Note: the PDK is modified. The flow below ran on ASAP7 with modified .lib files, in which the cells' delays, pin capacitances and power were randomly rescaled. The results are therefore not those of the original ASAP7. The other PDK files (.lef, .gds, wire RC) are unchanged.

==> src/rtl/uart_framer_pkg.sv <==
// Shared types for the UART frame transmitter: controller states, frame field
// selector and the default frame start marker.
package uart_framer_pkg;

    typedef enum logic [1:0] {
        ST_IDLE,
        ST_ISSUE,
        ST_WAIT
    } state_e;

    typedef enum logic [1:0] {
        FLD_SYNC,
        FLD_LEN,
        FLD_PAY,
        FLD_CSUM
    } field_e;

    localparam logic [7:0] DEFAULT_SYNC_BYTE = 8'hA5;

endpackage

==> src/rtl/uart_frame_checksum.sv <==
// Running XOR over the bytes of a frame; cleared at frame acceptance and
// updated once per acknowledged byte.
module uart_frame_checksum (
    input  logic       clk,
    input  logic       rst_n,
    input  logic       clr_i,
    input  logic       en_i,
    input  logic [7:0] data_i,
    output logic [7:0] acc_o
);

    logic [7:0] acc_q;

    always_ff @(posedge clk or negedge rst_n) begin
        if (!rst_n) begin
            acc_q <= 8'h00;
        end else if (clr_i) begin
            acc_q <= 8'h00;
        end else if (en_i) begin
            acc_q <= acc_q ^ data_i;
        end
    end

    assign acc_o = acc_q;

endmodule

==> src/rtl/uart_tx_framer.sv <==
// Frame transmitter: [SYNC][LEN] payload [CSUM], one byte per uart_tx
// handshake (tx_dv out, tx_done back), with length validation.
module uart_tx_framer
    import uart_framer_pkg::*;
#(
    parameter int unsigned MAX_BYTES   = 16,
    parameter int unsigned LEN_WIDTH   = 8,
    parameter bit          HEADER_EN   = 1'b1,
    parameter logic [7:0]  SYNC_BYTE   = DEFAULT_SYNC_BYTE,
    parameter bit          CHECKSUM_EN = 1'b1
) (
    input  logic                   CLK,
    input  logic                   RST_N,
    input  logic                   chunk_valid,
    input  logic [LEN_WIDTH-1:0]   chunk_length,
    input  logic [MAX_BYTES*8-1:0] chunk_bytes,
    output logic                   chunk_ready,
    output logic                   busy,
    output logic                   tx_dv,
    output logic [7:0]             tx_data,
    input  logic                   tx_done,
    output logic                   frame_done,
    output logic                   frame_error
);

    localparam field_e FIRST_FIELD = HEADER_EN ? FLD_SYNC : FLD_PAY;

    state_e                 state_q;
    field_e                 field_q;
    logic [LEN_WIDTH-1:0]   idx_q;
    logic [LEN_WIDTH-1:0]   len_q;
    logic [MAX_BYTES*8-1:0] bytes_q;
    logic                   ready_q;
    logic                   busy_q;
    logic                   tx_dv_q;
    logic [7:0]             tx_data_q;
    logic                   frame_done_q;
    logic                   frame_error_q;

    logic                   len_ok;
    logic                   csum_clr;
    logic                   csum_en;
    logic [7:0]             csum_acc;
    logic [7:0]             len_byte;
    logic [LEN_WIDTH-1:0]   nxt_idx;
    field_e                 adv_field_d;
    logic [LEN_WIDTH-1:0]   adv_idx_d;
    logic [7:0]             adv_data_d;
    logic                   adv_end_d;

    assign len_ok   = (chunk_length != '0) && (chunk_length <= LEN_WIDTH'(MAX_BYTES));
    assign len_byte = 8'(len_q);
    assign nxt_idx  = idx_q + LEN_WIDTH'(1);
    assign csum_clr = (state_q == ST_IDLE) && chunk_valid && len_ok;
    assign csum_en  = (state_q == ST_WAIT) && tx_done
                      && ((field_q == FLD_LEN) || (field_q == FLD_PAY));

    uart_frame_checksum u_checksum (
        .clk    (CLK),
        .rst_n  (RST_N),
        .clr_i  (csum_clr),
        .en_i   (csum_en),
        .data_i (tx_data_q),
        .acc_o  (csum_acc)
    );

    // The checksum byte is issued on the same edge the last payload byte is
    // folded in, so it is taken from the accumulator's next value.
    always_comb begin
        adv_field_d = field_q;
        adv_idx_d   = idx_q;
        adv_data_d  = tx_data_q;
        adv_end_d   = 1'b0;
        case (field_q)
            FLD_SYNC: begin
                adv_field_d = FLD_LEN;
                adv_data_d  = len_byte;
            end
            FLD_LEN: begin
                adv_field_d = FLD_PAY;
                adv_idx_d   = '0;
                adv_data_d  = bytes_q[7:0];
            end
            FLD_PAY: begin
                if (nxt_idx < len_q) begin
                    adv_idx_d  = nxt_idx;
                    adv_data_d = bytes_q[{nxt_idx, 3'b000} +: 8];
                end else if (CHECKSUM_EN) begin
                    adv_field_d = FLD_CSUM;
                    adv_data_d  = csum_acc ^ tx_data_q;
                end else begin
                    adv_end_d = 1'b1;
                end
            end
            default: adv_end_d = 1'b1;
        endcase
    end

    always_ff @(posedge CLK or negedge RST_N) begin
        if (!RST_N) begin
            state_q       <= ST_IDLE;
            field_q       <= FLD_SYNC;
            idx_q         <= '0;
            len_q         <= '0;
            bytes_q       <= '0;
            ready_q       <= 1'b1;
            busy_q        <= 1'b0;
            tx_dv_q       <= 1'b0;
            tx_data_q     <= 8'h00;
            frame_done_q  <= 1'b0;
            frame_error_q <= 1'b0;
        end else begin
            tx_dv_q       <= 1'b0;
            frame_done_q  <= 1'b0;
            frame_error_q <= 1'b0;
            case (state_q)
                ST_IDLE: begin
                    if (chunk_valid) begin
                        bytes_q <= chunk_bytes;
                        len_q   <= chunk_length;
                        if (!len_ok) begin
                            frame_error_q <= 1'b1;
                        end else begin
                            field_q   <= FIRST_FIELD;
                            idx_q     <= '0;
                            tx_data_q <= HEADER_EN ? SYNC_BYTE : chunk_bytes[7:0];
                            tx_dv_q   <= 1'b1;
                            ready_q   <= 1'b0;
                            busy_q    <= 1'b1;
                            state_q   <= ST_ISSUE;
                        end
                    end
                end
                ST_ISSUE: state_q <= ST_WAIT;
                ST_WAIT: begin
                    if (tx_done) begin
                        if (adv_end_d) begin
                            frame_done_q <= 1'b1;
                            ready_q      <= 1'b1;
                            busy_q       <= 1'b0;
                            state_q      <= ST_IDLE;
                        end else begin
                            field_q   <= adv_field_d;
                            idx_q     <= adv_idx_d;
                            tx_data_q <= adv_data_d;
                            tx_dv_q   <= 1'b1;
                            state_q   <= ST_ISSUE;
                        end
                    end
                end
                default: state_q <= ST_IDLE;
            endcase
        end
    end

    assign chunk_ready = ready_q;
    assign busy        = busy_q;
    assign tx_dv       = tx_dv_q;
    assign tx_data     = tx_data_q;
    assign frame_done  = frame_done_q;
    assign frame_error = frame_error_q;

endmodule

==> config.mk <==
export PLATFORM = asap7
export DESIGN_NAME = uart_tx_framer
export DESIGN_NICKNAME = d
export VERILOG_FILES = /design/src/rtl/uart_framer_pkg.sv /design/src/rtl/uart_frame_checksum.sv /design/src/rtl/uart_tx_framer.sv
export SDC_FILE = /design/constraint.sdc
export NUM_CORES = 1
export LEC_CHECK = 0
export BUFFER_PORTS_ARGS = -buffer_cell BUFx2_ASAP7_75t_R
export CAP_MARGIN = 40
export CORE_ASPECT_RATIO = 0.7
export CORE_MARGIN = 1
export CORE_UTILIZATION = 38
export CORNER = TC
export CTS_BUF_LIST = BUFx2_ASAP7_75t_R BUFx4_ASAP7_75t_R BUFx8_ASAP7_75t_R
export DETAILED_ROUTE_END_ITERATION = 7
export PLACE_DENSITY = 0.59
export SYNTH_ARGS = -nofsm -noshare
export SYNTH_HDL_FRONTEND = slang
export SYNTH_SLANG_ARGS = --single-unit
export TC_NLDM_LIB_FILES = /design/modified/asap7sc7p5t_AO_RVT_TT_nldm_211120.lib /design/modified/asap7sc7p5t_INVBUF_RVT_TT_nldm_220122.lib /design/modified/asap7sc7p5t_OA_RVT_TT_nldm_211120.lib /design/modified/asap7sc7p5t_SIMPLE_RVT_TT_nldm_211120.lib /design/modified/asap7sc7p5t_SEQ_RVT_TT_nldm_220123.lib
==> constraint.sdc <==
# times in ps, capacitances in fF
create_clock -name CLK -period 700 [get_ports CLK]
set_input_delay 70 -clock CLK [delete_from_list [all_inputs] [get_ports CLK]]
set_output_delay 70 -clock CLK [all_outputs]
set_load 3 [all_outputs]
==> asap7_excerpts/config.mk <==
# Some lines of asap7/config.mk
# A value set with ?= is a default, which the design's own settings replace.
export DONT_USE_CELLS          = *x1p*_ASAP7* *xp*_ASAP7*
export DONT_USE_CELLS          += SDF* ICG*
export IO_PLACER_H             ?= M4
export IO_PLACER_V             ?= M5
export MIN_ROUTING_LAYER       ?= M2
export MIN_CLK_ROUTING_LAYER   ?= M4
export MAX_ROUTING_LAYER       ?= M7
==> asap7_excerpts/tech.lef <==
# Some lines of asap7/lef/asap7_tech_1x_201209.lef
LAYER M1
  TYPE ROUTING ;
  DIRECTION VERTICAL ;
  PITCH 0.036 ;
  WIDTH 0.018 ;
END M1
LAYER M2
  TYPE ROUTING ;
  DIRECTION HORIZONTAL ;
  WIDTH 0.018 ;
  PITCH 0.045 0.036 ;
END M2
LAYER M3
  TYPE ROUTING ;
  DIRECTION VERTICAL ;
  PITCH 0.036 ;
  WIDTH 0.018 ;
END M3
LAYER M4
  TYPE ROUTING ;
  DIRECTION HORIZONTAL ;
  PITCH 0.048 ;
  WIDTH 0.024 ;
END M4
LAYER M5
  TYPE ROUTING ;
  DIRECTION VERTICAL ;
  PITCH 0.048 ;
  WIDTH 0.024 ;
END M5
LAYER M6
  TYPE ROUTING ;
  DIRECTION HORIZONTAL ;
  PITCH 0.064 ;
  WIDTH 0.032 ;
END M6
LAYER M7
  TYPE ROUTING ;
  DIRECTION VERTICAL ;
  PITCH 0.064 ;
  WIDTH 0.032 ;
  TYPE ROUTING ;
  DIRECTION VERTICAL ;
END M7
# Some lines of asap7/lef/asap7sc7p5t_28_R_1x_220121a.lef
SITE asap7sc7p5t
  CLASS CORE ;
  SIZE 0.054 BY 0.270 ;
END asap7sc7p5t
==> asap7_excerpts/setRC.tcl <==
# Some lines of asap7/setRC.tcl
# kohm/um and fF/um, for estimates until the routed wires are extracted.
set_layer_rc -layer M2 -resistance 4.62311E-02 -capacitance 1.84542E-01
set_layer_rc -layer M3 -resistance 3.63251E-02 -capacitance 1.53955E-01
set_layer_rc -layer M4 -resistance 2.03083E-02 -capacitance 1.89434E-01
set_layer_rc -layer M5 -resistance 1.93005E-02 -capacitance 1.71593E-01
set_layer_rc -layer M6 -resistance 1.18619E-02 -capacitance 1.76146E-01
set_layer_rc -layer M7 -resistance 1.25311E-02 -capacitance 1.47030E-01
set_wire_rc -signal -resistance 3.23151E-02 -capacitance 1.73323E-01
set_wire_rc -clock -resistance 5.13971E-02 -capacitance 1.44549E-01
==> asap7_excerpts/modified/cells.lib <==
/* Modified .lib (not the original ASAP7 values) */
/* An excerpt, not the whole library; the values are the modified ones that the flow read. Cells:
   for some kinds of gate, the type with the most total area after synthesis. Some cells of the
   worst setup path after layout are included. Delay tables are given for some arcs of that path,
   cut to the rows and columns near its slews and loads. Of an arc's conditions, only those that set
   its delay on the path are kept. The other tables are samples, cut to their first index points.
   All files have the units and conditions of the first. Everything else is left out. */
/* /design/modified/asap7sc7p5t_AO_RVT_TT_nldm_211120.lib (modified) */
library (asap7sc7p5t_AO_RVT_TT_nldm_211120) {
  delay_model : table_lookup;
  capacitive_load_unit (1,ff);
  leakage_power_unit : "1pW";
  time_unit : "1ps";
  voltage_unit : "1V";
  nom_voltage : 0.7;
  lu_table_template (delay_template_7x7_x1) {
    variable_1 : input_net_transition;
    variable_2 : total_output_net_capacitance;
  }
  power_lut_template (power_template_7x7_x1) {
    variable_1 : input_transition_time;
    variable_2 : total_output_net_capacitance;
  }
  cell (AO21x1_ASAP7_75t_R) {
    area : 0.08748;
    leakage_power () {
      value : 252.373;
    }
    pin (Y) {
      direction : output;
      function : "(A1 * A2) + (B)";
      internal_power () {
        related_pin : "B";
        when : "(!A1 * !A2)";
        rise_power (power_template_7x7_x1) {
          index_1 ("5, 10, 20");
          index_2 ("0.72, 1.44");
          values ( \
            "0.0849005, 0.0883058", \
            "0.0814061, 0.0846191", \
            "0.0779822, 0.0806901" \
          );
        }
      }
    }
    pin (A1) {
      direction : input;
      capacitance : 0.67279;
      rise_capacitance : 0.67279;
      fall_capacitance : 0.66245;
    }
    pin (A2) {
      direction : input;
      capacitance : 0.689724;
      rise_capacitance : 0.689724;
      fall_capacitance : 0.689228;
    }
    pin (B) {
      direction : input;
      capacitance : 0.690592;
      rise_capacitance : 0.683057;
      fall_capacitance : 0.690592;
    }
  }
  cell (AOI221x1_ASAP7_75t_R) {
    area : 0.20412;
    pin (Y) {
      direction : output;
      function : "(!A1 * !B1 * !C) + (!A1 * !B2 * !C) + (!A2 * !B1 * !C) + (!A2 * !B2 * !C)";
      timing () {
        related_pin : "A2";
        timing_sense : negative_unate;
        timing_type : combinational;
        when : "(A1 * B1 * !B2 * !C)";
        cell_rise (delay_template_7x7_x1) {
          index_1 ("10, 20, 40");
          index_2 ("2.88, 5.76, 11.52");
          values ( \
            "31.5597, 50.0502, 86.9552", \
            "34.1467, 52.6649, 89.5728", \
            "38.8104, 57.3258, 94.2475" \
          );
        }
      }
    }
    pin (A1) {
      direction : input;
      capacitance : 1.06756;
      rise_capacitance : 1.04734;
      fall_capacitance : 1.06756;
    }
    pin (A2) {
      direction : input;
      capacitance : 1.01091;
      rise_capacitance : 1.00041;
      fall_capacitance : 1.01091;
    }
    pin (B1) {
      direction : input;
      capacitance : 1.06717;
      rise_capacitance : 1.05212;
      fall_capacitance : 1.06717;
    }
    pin (B2) {
      direction : input;
      capacitance : 1.01774;
      rise_capacitance : 1.01023;
      fall_capacitance : 1.01774;
    }
    pin (C) {
      direction : input;
      capacitance : 1.0518;
      rise_capacitance : 1.0518;
      fall_capacitance : 1.05091;
    }
  }
}
/* /design/modified/asap7sc7p5t_INVBUF_RVT_TT_nldm_220122.lib (modified) */
library (asap7sc7p5t_INVBUF_RVT_TT_nldm_211120) {
  lu_table_template (delay_template_7x7_x1) {
    variable_1 : input_net_transition;
    variable_2 : total_output_net_capacitance;
  }
  cell (BUFx2_ASAP7_75t_R) {
    area : 0.0729;
    leakage_power () {
      value : 251.024;
    }
    pin (Y) {
      direction : output;
      function : "A";
    }
    pin (A) {
      direction : input;
      capacitance : 0.566336;
      rise_capacitance : 0.566336;
      fall_capacitance : 0.566284;
    }
  }
  cell (BUFx4f_ASAP7_75t_R) {
    area : 0.11664;
    pin (Y) {
      direction : output;
      function : "A";
      timing () {
        related_pin : "A";
        timing_sense : positive_unate;
        timing_type : combinational;
        cell_fall (delay_template_7x7_x1) {
          index_1 ("80, 160, 320");
          index_2 ("11.52, 23.04");
          values ( \
            "77.6161, 94.0334", \
            "98.3161, 115.068", \
            "126.697, 144.305" \
          );
        }
      }
    }
    pin (A) {
      direction : input;
      capacitance : 1.06444;
      rise_capacitance : 1.06444;
      fall_capacitance : 1.06397;
    }
  }
  cell (INVx1_ASAP7_75t_R) {
    area : 0.04374;
    leakage_power () {
      value : 70.5991;
    }
    pin (Y) {
      direction : output;
      function : "!A";
      timing () {
        related_pin : "A";
        timing_sense : negative_unate;
        timing_type : combinational;
        cell_rise (delay_template_7x7_x1) {
          index_1 ("5, 10, 20");
          index_2 ("0.72, 1.44, 2.88");
          values ( \
            "7.25251, 10.3333, 16.3543", \
            "9.13433, 12.1967, 18.1785", \
            "12.1729, 16.032, 22.2228" \
          );
        }
      }
    }
    pin (A) {
      direction : input;
      capacitance : 0.681921;
      rise_capacitance : 0.681921;
      fall_capacitance : 0.681612;
    }
  }
}
/* /design/modified/asap7sc7p5t_OA_RVT_TT_nldm_211120.lib (modified) */
library (asap7sc7p5t_OA_RVT_TT_nldm_211120) {
  lu_table_template (delay_template_7x7_x1) {
    variable_1 : input_net_transition;
    variable_2 : total_output_net_capacitance;
  }
  cell (OA211x2_ASAP7_75t_R) {
    area : 0.11664;
    pin (Y) {
      direction : output;
      function : "(A1 * B * C) + (A2 * B * C)";
      timing () {
        related_pin : "A1";
        timing_sense : positive_unate;
        timing_type : combinational;
        cell_fall (delay_template_7x7_x1) {
          index_1 ("40, 80, 160");
          index_2 ("1.44, 2.88, 5.76");
          values ( \
            "66.7551, 73.2314, 83.7337", \
            "80.3382, 87.184, 98.02", \
            "101.006, 108.309, 119.872" \
          );
        }
      }
    }
    pin (A1) {
      direction : input;
      capacitance : 0.502735;
      rise_capacitance : 0.497617;
      fall_capacitance : 0.502735;
    }
    pin (A2) {
      direction : input;
      capacitance : 0.532415;
      rise_capacitance : 0.532151;
      fall_capacitance : 0.532415;
    }
    pin (B) {
      direction : input;
      capacitance : 0.405626;
      rise_capacitance : 0.405626;
      fall_capacitance : 0.399175;
    }
    pin (C) {
      direction : input;
      capacitance : 0.416588;
      rise_capacitance : 0.416588;
      fall_capacitance : 0.407732;
    }
  }
  cell (OA21x2_ASAP7_75t_R) {
    area : 0.10206;
    leakage_power () {
      value : 277.402;
    }
    pin (Y) {
      direction : output;
      function : "(A1 * B) + (A2 * B)";
    }
    pin (A1) {
      direction : input;
      capacitance : 0.571325;
      rise_capacitance : 0.563559;
      fall_capacitance : 0.571325;
    }
    pin (A2) {
      direction : input;
      capacitance : 0.602438;
      rise_capacitance : 0.601442;
      fall_capacitance : 0.602438;
    }
    pin (B) {
      direction : input;
      capacitance : 0.589834;
      rise_capacitance : 0.589834;
      fall_capacitance : 0.582064;
    }
  }
}
/* /design/modified/asap7sc7p5t_SIMPLE_RVT_TT_nldm_211120.lib (modified) */
library (asap7sc7p5t_SIMPLE_RVT_TT_nldm_211120) {
  lu_table_template (delay_template_7x7_x1) {
    variable_1 : input_net_transition;
    variable_2 : total_output_net_capacitance;
  }
  power_lut_template (power_template_7x7_x1) {
    variable_1 : input_transition_time;
    variable_2 : total_output_net_capacitance;
  }
  cell (AND2x2_ASAP7_75t_R) {
    area : 0.08748;
    leakage_power () {
      value : 366.976;
    }
    pin (Y) {
      direction : output;
      function : "(A * B)";
      timing () {
        related_pin : "A";
        timing_sense : positive_unate;
        timing_type : combinational;
        cell_rise (delay_template_7x7_x1) {
          index_1 ("5, 10, 20");
          index_2 ("1.44, 2.88, 5.76");
          values ( \
            "29.6286, 35.0921, 44.5844", \
            "31.4755, 36.9225, 46.4514", \
            "34.9955, 40.4331, 49.9377" \
          );
        }
      }
    }
    pin (A) {
      direction : input;
      capacitance : 0.454326;
      rise_capacitance : 0.454326;
      fall_capacitance : 0.441897;
    }
    pin (B) {
      direction : input;
      capacitance : 0.494743;
      rise_capacitance : 0.494463;
      fall_capacitance : 0.494743;
    }
  }
  cell (MAJx2_ASAP7_75t_R) {
    area : 0.13122;
    leakage_power () {
      value : 298.894;
    }
    pin (Y) {
      direction : output;
      function : "(A * B) + (A * C) + (B * C)";
      timing () {
        related_pin : "A";
        timing_sense : positive_unate;
        timing_type : combinational;
        cell_rise (delay_template_7x7_x1) {
          index_1 ("5, 10");
          index_2 ("1.44, 2.88, 5.76");
          values ( \
            "25.2955, 29.7842, 37.4055", \
            "27.0174, 31.4971, 39.1181" \
          );
        }
      }
    }
    pin (A) {
      direction : input;
      capacitance : 0.711165;
      rise_capacitance : 0.710732;
      fall_capacitance : 0.711165;
    }
    pin (B) {
      direction : input;
      capacitance : 1.34197;
      rise_capacitance : 1.33134;
      fall_capacitance : 1.34197;
    }
    pin (C) {
      direction : input;
      capacitance : 1.14122;
      rise_capacitance : 1.14122;
      fall_capacitance : 1.14023;
    }
  }
  cell (NAND2x1_ASAP7_75t_R) {
    area : 0.08748;
    leakage_power () {
      value : 218.965;
    }
    pin (Y) {
      direction : output;
      function : "(!A) + (!B)";
      timing () {
        related_pin : "A";
        timing_sense : negative_unate;
        timing_type : combinational;
        cell_rise (delay_template_7x7_x1) {
          index_1 ("5, 10, 20");
          index_2 ("0.72, 1.44");
          values ( \
            "14.1129, 18.1442", \
            "16.4458, 20.6094", \
            "21.421, 25.5061" \
          );
        }
      }
    }
    pin (A) {
      direction : input;
      capacitance : 1.0595;
      rise_capacitance : 1.0595;
      fall_capacitance : 1.02075;
    }
    pin (B) {
      direction : input;
      capacitance : 1.05965;
      rise_capacitance : 1.05806;
      fall_capacitance : 1.05965;
    }
  }
  cell (NOR2x1_ASAP7_75t_R) {
    area : 0.08748;
    leakage_power () {
      value : 158.381;
    }
    pin (Y) {
      direction : output;
      function : "(!A * !B)";
      timing () {
        related_pin : "A";
        timing_sense : negative_unate;
        timing_type : combinational;
        cell_fall (delay_template_7x7_x1) {
          index_1 ("80, 160");
          index_2 ("5.76, 11.52");
          values ( \
            "68.6245, 96.2384", \
            "93.2935, 129.814" \
          );
        }
      }
      internal_power () {
        related_pin : "B";
        rise_power (power_template_7x7_x1) {
          index_1 ("5, 10");
          index_2 ("0.72, 1.44");
          values ( \
            "0.319313, 0.325571", \
            "0.30919, 0.318819" \
          );
        }
      }
    }
    pin (A) {
      direction : input;
      capacitance : 1.04141;
      rise_capacitance : 1.00229;
      fall_capacitance : 1.04141;
    }
    pin (B) {
      direction : input;
      capacitance : 1.05787;
      rise_capacitance : 1.05787;
      fall_capacitance : 1.0553;
    }
  }
  cell (OR3x1_ASAP7_75t_R) {
    area : 0.08748;
    leakage_power () {
      value : 124.471;
    }
    pin (Y) {
      direction : output;
      function : "(A) + (B) + (C)";
    }
    pin (A) {
      direction : input;
      capacitance : 0.768962;
      rise_capacitance : 0.768962;
      fall_capacitance : 0.766236;
    }
    pin (B) {
      direction : input;
      capacitance : 0.718981;
      rise_capacitance : 0.704266;
      fall_capacitance : 0.718981;
    }
    pin (C) {
      direction : input;
      capacitance : 0.719352;
      rise_capacitance : 0.703265;
      fall_capacitance : 0.719352;
    }
  }
  cell (OR4x1_ASAP7_75t_R) {
    area : 0.10206;
    pin (Y) {
      direction : output;
      function : "(A) + (B) + (C) + (D)";
      timing () {
        related_pin : "C";
        timing_sense : positive_unate;
        timing_type : combinational;
        cell_fall (delay_template_7x7_x1) {
          index_1 ("20, 40");
          index_2 ("0.72, 1.44");
          values ( \
            "42.5576, 47.0113", \
            "46.7632, 51.2025" \
          );
        }
      }
    }
    pin (A) {
      direction : input;
      capacitance : 0.775028;
      rise_capacitance : 0.775028;
      fall_capacitance : 0.770247;
    }
    pin (B) {
      direction : input;
      capacitance : 0.717411;
      rise_capacitance : 0.703396;
      fall_capacitance : 0.717411;
    }
    pin (C) {
      direction : input;
      capacitance : 0.71211;
      rise_capacitance : 0.698138;
      fall_capacitance : 0.71211;
    }
    pin (D) {
      direction : input;
      capacitance : 0.737402;
      rise_capacitance : 0.72123;
      fall_capacitance : 0.737402;
    }
  }
  cell (TIEHIx1_ASAP7_75t_R) {
    area : 0.04374;
    leakage_power () {
      value : 1.44677;
    }
    pin (H) {
      direction : output;
      function : "1";
    }
  }
  cell (XNOR2x2_ASAP7_75t_R) {
    area : 0.16038;
    leakage_power () {
      value : 560.593;
    }
    pin (Y) {
      direction : output;
      function : "(A * B) + (!A * !B)";
      timing () {
        related_pin : "A";
        timing_sense : positive_unate;
        timing_type : combinational;
        when : "B";
        cell_rise (delay_template_7x7_x1) {
          index_1 ("5, 10, 20");
          index_2 ("1.44, 2.88");
          values ( \
            "37.5381, 43.8732", \
            "39.5173, 45.8516", \
            "43.371, 49.6843" \
          );
        }
      }
    }
    pin (A) {
      direction : input;
      capacitance : 1.32281;
      rise_capacitance : 1.31701;
      fall_capacitance : 1.32281;
    }
    pin (B) {
      direction : input;
      capacitance : 1.27887;
      rise_capacitance : 1.27887;
      fall_capacitance : 1.13665;
    }
  }
}
/* /design/modified/asap7sc7p5t_SEQ_RVT_TT_nldm_220123.lib (modified) */
library (asap7sc7p5t_SEQ_RVT_TT_nldm_220123) {
  lu_table_template (delay_template_7x7) {
    variable_1 : input_net_transition;
    variable_2 : total_output_net_capacitance;
  }
  power_lut_template (passive_power_template_7x1) {
    variable_1 : input_transition_time;
  }
  cell (DFFASRHQNx1_ASAP7_75t_R) {
    area : 0.37908;
    leakage_power () {
      value : 585.767;
    }
    pin (QN) {
      direction : output;
      function : "IQN";
      timing () {
        related_pin : "CLK";
        timing_sense : non_unate;
        timing_type : rising_edge;
        cell_fall (delay_template_7x7) {
          index_1 ("20, 40");
          index_2 ("5.76, 11.52");
          values ( \
            "113.174, 141.714", \
            "120.66, 149.221" \
          );
        }
      }
    }
    pin (CLK) {
      direction : input;
      capacitance : 0.513818;
      rise_capacitance : 0.513818;
      fall_capacitance : 0.511817;
      internal_power () {
        when : "(!D * !RESETN * !SETN * !QN)";
        rise_power (passive_power_template_7x1) {
          index_1 ("5, 10, 20");
          values ( \
            "0.224292, 0.221851, 0.217752" \
          );
        }
      }
    }
    pin (D) {
      direction : input;
      capacitance : 0.623464;
      rise_capacitance : 0.623464;
      fall_capacitance : 0.620218;
    }
    pin (RESETN) {
      direction : input;
      capacitance : 0.821167;
      rise_capacitance : 0.821167;
      fall_capacitance : 0.81843;
    }
    pin (SETN) {
      direction : input;
      capacitance : 1.19819;
      rise_capacitance : 1.19574;
      fall_capacitance : 1.19819;
    }
    ff (IQN,IQNN) {
      clear : "!SETN";
      clocked_on : "CLK";
      next_state : "!D";
      preset : "!RESETN";
    }
  }
}
# results with the modified .lib
The excerpt's cells in the synthesized netlist
Instances and area
  DFFASRHQNx1: count 169, total area 64.065 µm²
  AO21x1: count 180, total area 15.746 µm²
  NOR2x1: count 128, total area 11.197 µm²
  OA21x2: count 37, total area 3.776 µm²
  BUFx2: count 51, total area 3.718 µm²
  AND2x2: count 42, total area 3.674 µm²
  OA211x2: count 27, total area 3.149 µm²
  NAND2x1: count 31, total area 2.712 µm²
  INVx1: count 50, total area 2.187 µm²
  XNOR2x2: count 8, total area 1.283 µm²
  OR3x1: count 14, total area 1.225 µm²
  OR4x1: count 8, total area 0.816 µm²
  AOI221x1: count 3, total area 0.612 µm²
  MAJx2: count 1, total area 0.131 µm²
  TIEHIx1: count 1, total area 0.044 µm²
  other types (21): count 119, total area 15.294 µm²
  total: count 869, total area 129.631 µm²

Worst setup path after layout, arc by arc
Loads are pin plus wire capacitance. Wire resistance can move a delay away from a plain table lookup.
Start of the path
  kind: flip-flop to flip-flop
  clock arrival at the launching flip-flop: 122.2 ps
Arcs
  DFFASRHQNx1: pins CLK to QN, edge in and out rise to fall, input wire delay 0.0 ps, slew at the input 34.2 ps, fanout 7, load 8.12 fF, arc delay 129.8 ps
  BUFx4f: pins A to Y, edge in and out fall to fall, input wire delay 0.8 ps, slew at the input 98.3 ps, fanout 24, load 21.55 fF, arc delay 94.4 ps
  OA21x2: pins A2 to Y, edge in and out fall to fall, input wire delay 2.6 ps, slew at the input 77.8 ps, fanout 2, load 0.98 fF, arc delay 68.5 ps
  OA211x2: pins B to Y, edge in and out fall to fall, input wire delay 0.1 ps, slew at the input 19.8 ps, fanout 1, load 0.81 fF, arc delay 63.6 ps
  OR4x1: pins C to Y, edge in and out fall to fall, input wire delay 0.1 ps, slew at the input 21.9 ps, fanout 1, load 1.19 fF, arc delay 45.8 ps
  AOI221x1: pins A2 to Y, edge in and out fall to rise, input wire delay 0.1 ps, slew at the input 19.2 ps, fanout 5, load 6.14 fF, arc delay 54.2 ps
  NOR2x1: pins A to Y, edge in and out rise to fall, input wire delay 1.6 ps, slew at the input 101.3 ps, fanout 10, load 7.73 fF, arc delay 84.9 ps
  OA211x2: pins A1 to Y, edge in and out fall to fall, input wire delay 0.9 ps, slew at the input 103.5 ps, fanout 1, load 1.13 fF, arc delay 84.9 ps
  AOI221x1: pins C to Y, edge in and out fall to rise, input wire delay 0.1 ps, slew at the input 24.4 ps, fanout 1, load 0.77 fF, arc delay 20.2 ps
At the end point
  arrival: 774.7 ps
  required time: 793.6 ps
  path slack: 18.8 ps

# results with the modified .lib
==> results.json <==
{
  "hpwl_mm": 2.47,
  "ys_ff_latch": 169,
  "start_util_pct": 38.9,
  "startpoint_type": "register",
  "drt_iter0_markers": 362,
  "p_clk_share_pct": 17.8,
  "max_freq_mhz": 1470,
  "leakagePower_nw": 223,
  "clock_latency_ps": 122,
  "fin_ws_ps": 18.8,
  "status": "finished clean",
  "routed_via_density": 6.96,
  "overflow": 0,
  "setup_viol": 0,
  "postCtsSetupBuffers": 0,
  "fin_tns_setup_ps": 0,
  "clock-root-buffer": "BUFx8",
  "power.share.switching_pct": 38.9,
  "cts_tree": "built",
  "finalNetCount": 1546,
  "track_usage_pct": 9.69,
  "die_y_microns": 17.5,
  "route.detailed.drc": 0,
  "yosysUniqueCellTypes": 36,
  "min-delay-path-class": "in -> reg",
  "postSynth.asyncResetShare_pct": 100,
  "internal-power_mw": 0.938,
  "core.rowCount": 56,
  "p_switching_mw": 0.596,
  "grtUsagem3_pct": 17.5,
  "pwr-share-comb_pct": 51.0,
  "gr-usage-m4_pct": 3.30,
  "die-area_sq_um": 420,
  "synthToLayoutAreaGrowth_pct": 31.8,
  "drive_gt1_share_pct": 42.0,
  "p_seq_share_pct": 31.2,
  "slew_headroom_pct": 24.1,
  "clock_path_buffers": 2,
  "ant_nets": 0,
  "path_clk_slew_ps": 34,
  "antenna_cells": 0,
  "rsz0062_at_grt": "no",
  "ff2ff_setup_slack_ps": 19,
  "fillers": 1740,
  "drtPass1Iterations": 4,
  "grt.busiest_layer": "M2",
  "first_global_vias": 9450,
  "yosysSeqAreaShare_pct": 49.4,
  "crit_fanout": 24,
  "crit_type": "reg -> reg",
  "gp_congestion": 0.561,
  "vias": 10700,
  "hold_violations": 0,
  "io_pins": 153,
  "skew_ps": 8.36,
  "fin_crit_ps": 681,
  "m2_usage_pct": 24.9,
  "finalMaxSlewViolations": 0,
  "cts.sinks": 169,
  "whs_ps": 4.88,
  "end_kind": "register",
  "ir_drop_mv": 3.12,
  "ys.warnings.count": 1,
  "cp_data_arrival_time_ps": 775,
  "numPortBuffers": 152,
  "synthCells": 869,
  "syn_area_per_cell_sq_um": 0.149,
  "wl_per_cell_microns": 2.21,
  "wirelength_mm": 3.39,
  "grt_first_pass_wirelength_mm": 5.09,
  "cts_made_buffers": 17,
  "max_cap_violations": 0,
  "worstMarginPinSlew_ps": 243,
  "core-area_sq_um": 333,
  "die_w_microns": 24.1,
  "syn_area_sq_um": 130,
  "finalCritPeriodShare_pct": 97.3,
  "pre_cts_slack_ps": 25.2,
  "synth_top_flop_cell": "DFFASRHQNx1",
  "cp_data_required_time_ps": 794,
  "htreeDepth": 4,
  "grt_max_degree": 78,
  "powerDensity_nw_per_um2": 8980
}
repair_timing:
| item | 4_1_cts | 5_1_grt |
|---|---|---|
| endpoints found under the setup margin | 0 | 5 |
| hold endpoints to repair | 204 | 35 |
| resized for setup | 0 | 1 |
| hold buffers | 200 | 33 |
cells in the mapped netlist, types with 8 or more instances:
master | count | area share (%)
OR2x2 | 12 | 0.81
OR3x1 | 14 | 0.94
AO21x1 | 180 | 12
OAI21x1 | 17 | 1.5
AO32x1 | 12 | 1.1
AND3x1 | 8 | 0.54
OA22x2 | 8 | 0.90
DFFASRHQNx1 | 169 | 49
OA211x2 | 27 | 2.4
NOR2x1 | 128 | 8.6
XNOR2x2 | 8 | 0.99
INVx1 | 50 | 1.7
OA222x2 | 9 | 1.2
AND2x2 | 42 | 2.8
BUFx2 | 51 | 2.9
AO221x1 | 12 | 1.3
OA21x2 | 37 | 2.9
NAND2x1 | 31 | 2.1
OR4x1 | 8 | 0.63
power groups by stage:
| stage | clock network, mW | logic (mW) | registers (mW) |
|---|---|---|---|
| floorplan | 0 | 0.659 | 0.451 |
| finish | 0.273 | 0.782 | 0.479 |
| global route | 0.283 | 0.811 | 0.487 |
| CTS | 0.274 | 0.774 | 0.479 |
| global placement | 0 | 0.743 | 0.487 |
| detailed placement | 0 | 0.746 | 0.485 |
worst max-delay path, stage by stage, from the launching register on:
cell and delay [ps]:
DFFASRHQNx1 130, BUFx4f 94, OA21x2 68, OA211x2 64
OR4x1 46, AOI221x1 54, NOR2x1 85, OA211x2 85
AOI221x1 20
sequential cells by signal (all words and copies together), names as in the netlist, 2 cells and up:
signal	count
bytes_q	128
field_q	2
idx_q	8
len_byte	8
state_q	2
tx_data	8
u_checksum.acc_o	8
final timing paths:
path / from / end / cells after the start
hold / removal: chunk_length[0] / len_byte[0]$_DFFE_PN0P_ / 3
hold reg to reg: busy$_DFFE_PN0P_ / busy$_DFFE_PN0P_ / 1
min in group asynchronous: RST_N / frame_done$_DFF_PN0_ / 3
max in group asynchronous: RST_N / bytes_q[73]$_DFFE_PN0P_ / 4
setup / recovery: idx_q[1]$_DFFE_PN0P_ / tx_data[7]$_DFFE_PN0P_ / 8
setup reg to reg: idx_q[1]$_DFFE_PN0P_ / tx_data[7]$_DFFE_PN0P_ / 8
cell families (layout without fill, tap and decap cells):
group	Yosys count	in the layout	synth area share, %
AOI/OAI and AO/OA	325	325	26.2
xor gates and xnor gates	14	14	1.74
adders and majority gates	1	1	0.101
buffers and inverters	111	493	5.41
DFF	169	169	49.4
other	1	169	0.0337
and+or+nand+nor	248	248	17.1
placed cells by master, fill, tap and decap left out, drive strengths merged, types with 3 or more instances in the layout:
master     count
BUF          431
AO21         180
DFFASRHQN    169
TIEHI        169
NOR2         128
INV           61
AND2          42
OA21          37
NAND2         31
OA211         27
OAI21         17
OR3           15
AO32          12
OR2           12
AO221         12
OA222          9
XNOR2          9
OR4            8
AND3           8
OA22           8
AO22           6
XOR2           5
AOI21          4
OAI22          4
AOI22          3
AOI221         3
final cells by class:
| cell class | instances | area (sq um) | share of cell area, % |
|---|---|---|---|
| clock buffers | 20 | 3.30 | 1.93 |
| clock inverters | 12 | 1.34 | 0.785 |
| inverters | 50 | 2.19 | 1.28 |
| multi-input cells | 588 | 58.5 | 34.3 |
| flip-flops and latches | 169 | 64.1 | 37.5 |
| well taps | 112 | 3.27 | 1.91 |
| tie cells | 169 | 7.39 | 4.33 |
| repair buffers | 411 | 30.8 | 18.0 |
per-layer routing:
layer / vias to the layer above / share of wire, % / wire length [microns]
M3: 713 / 45 / 1520
M6: 0 / 0 / 0
M4: 122 / 10 / 341
M7: - / 0 / 0
M1: 3915 / - / -
M2: 5901 / 42 / 1420
M5: 0 / 3.0 / 100
stage by stage:
stage / total power [mW] / util (%) / instance area, sq um / std cells
3_3_place_gp: 1.23 / 44.8 / 149 / 1266
3_5_place_dp: 1.23 / 44.8 / 149 / 1266
2_1_floorplan: 1.11 / - / 137 / 1037
4_1_cts: 1.53 / 50.5 / 168 / 1498
5_1_grt: 1.58 / 51.3 / 171 / 1531
6_report: 1.53 / 51.3 / 171 / 1531
(Power assumes the default switching activity.)
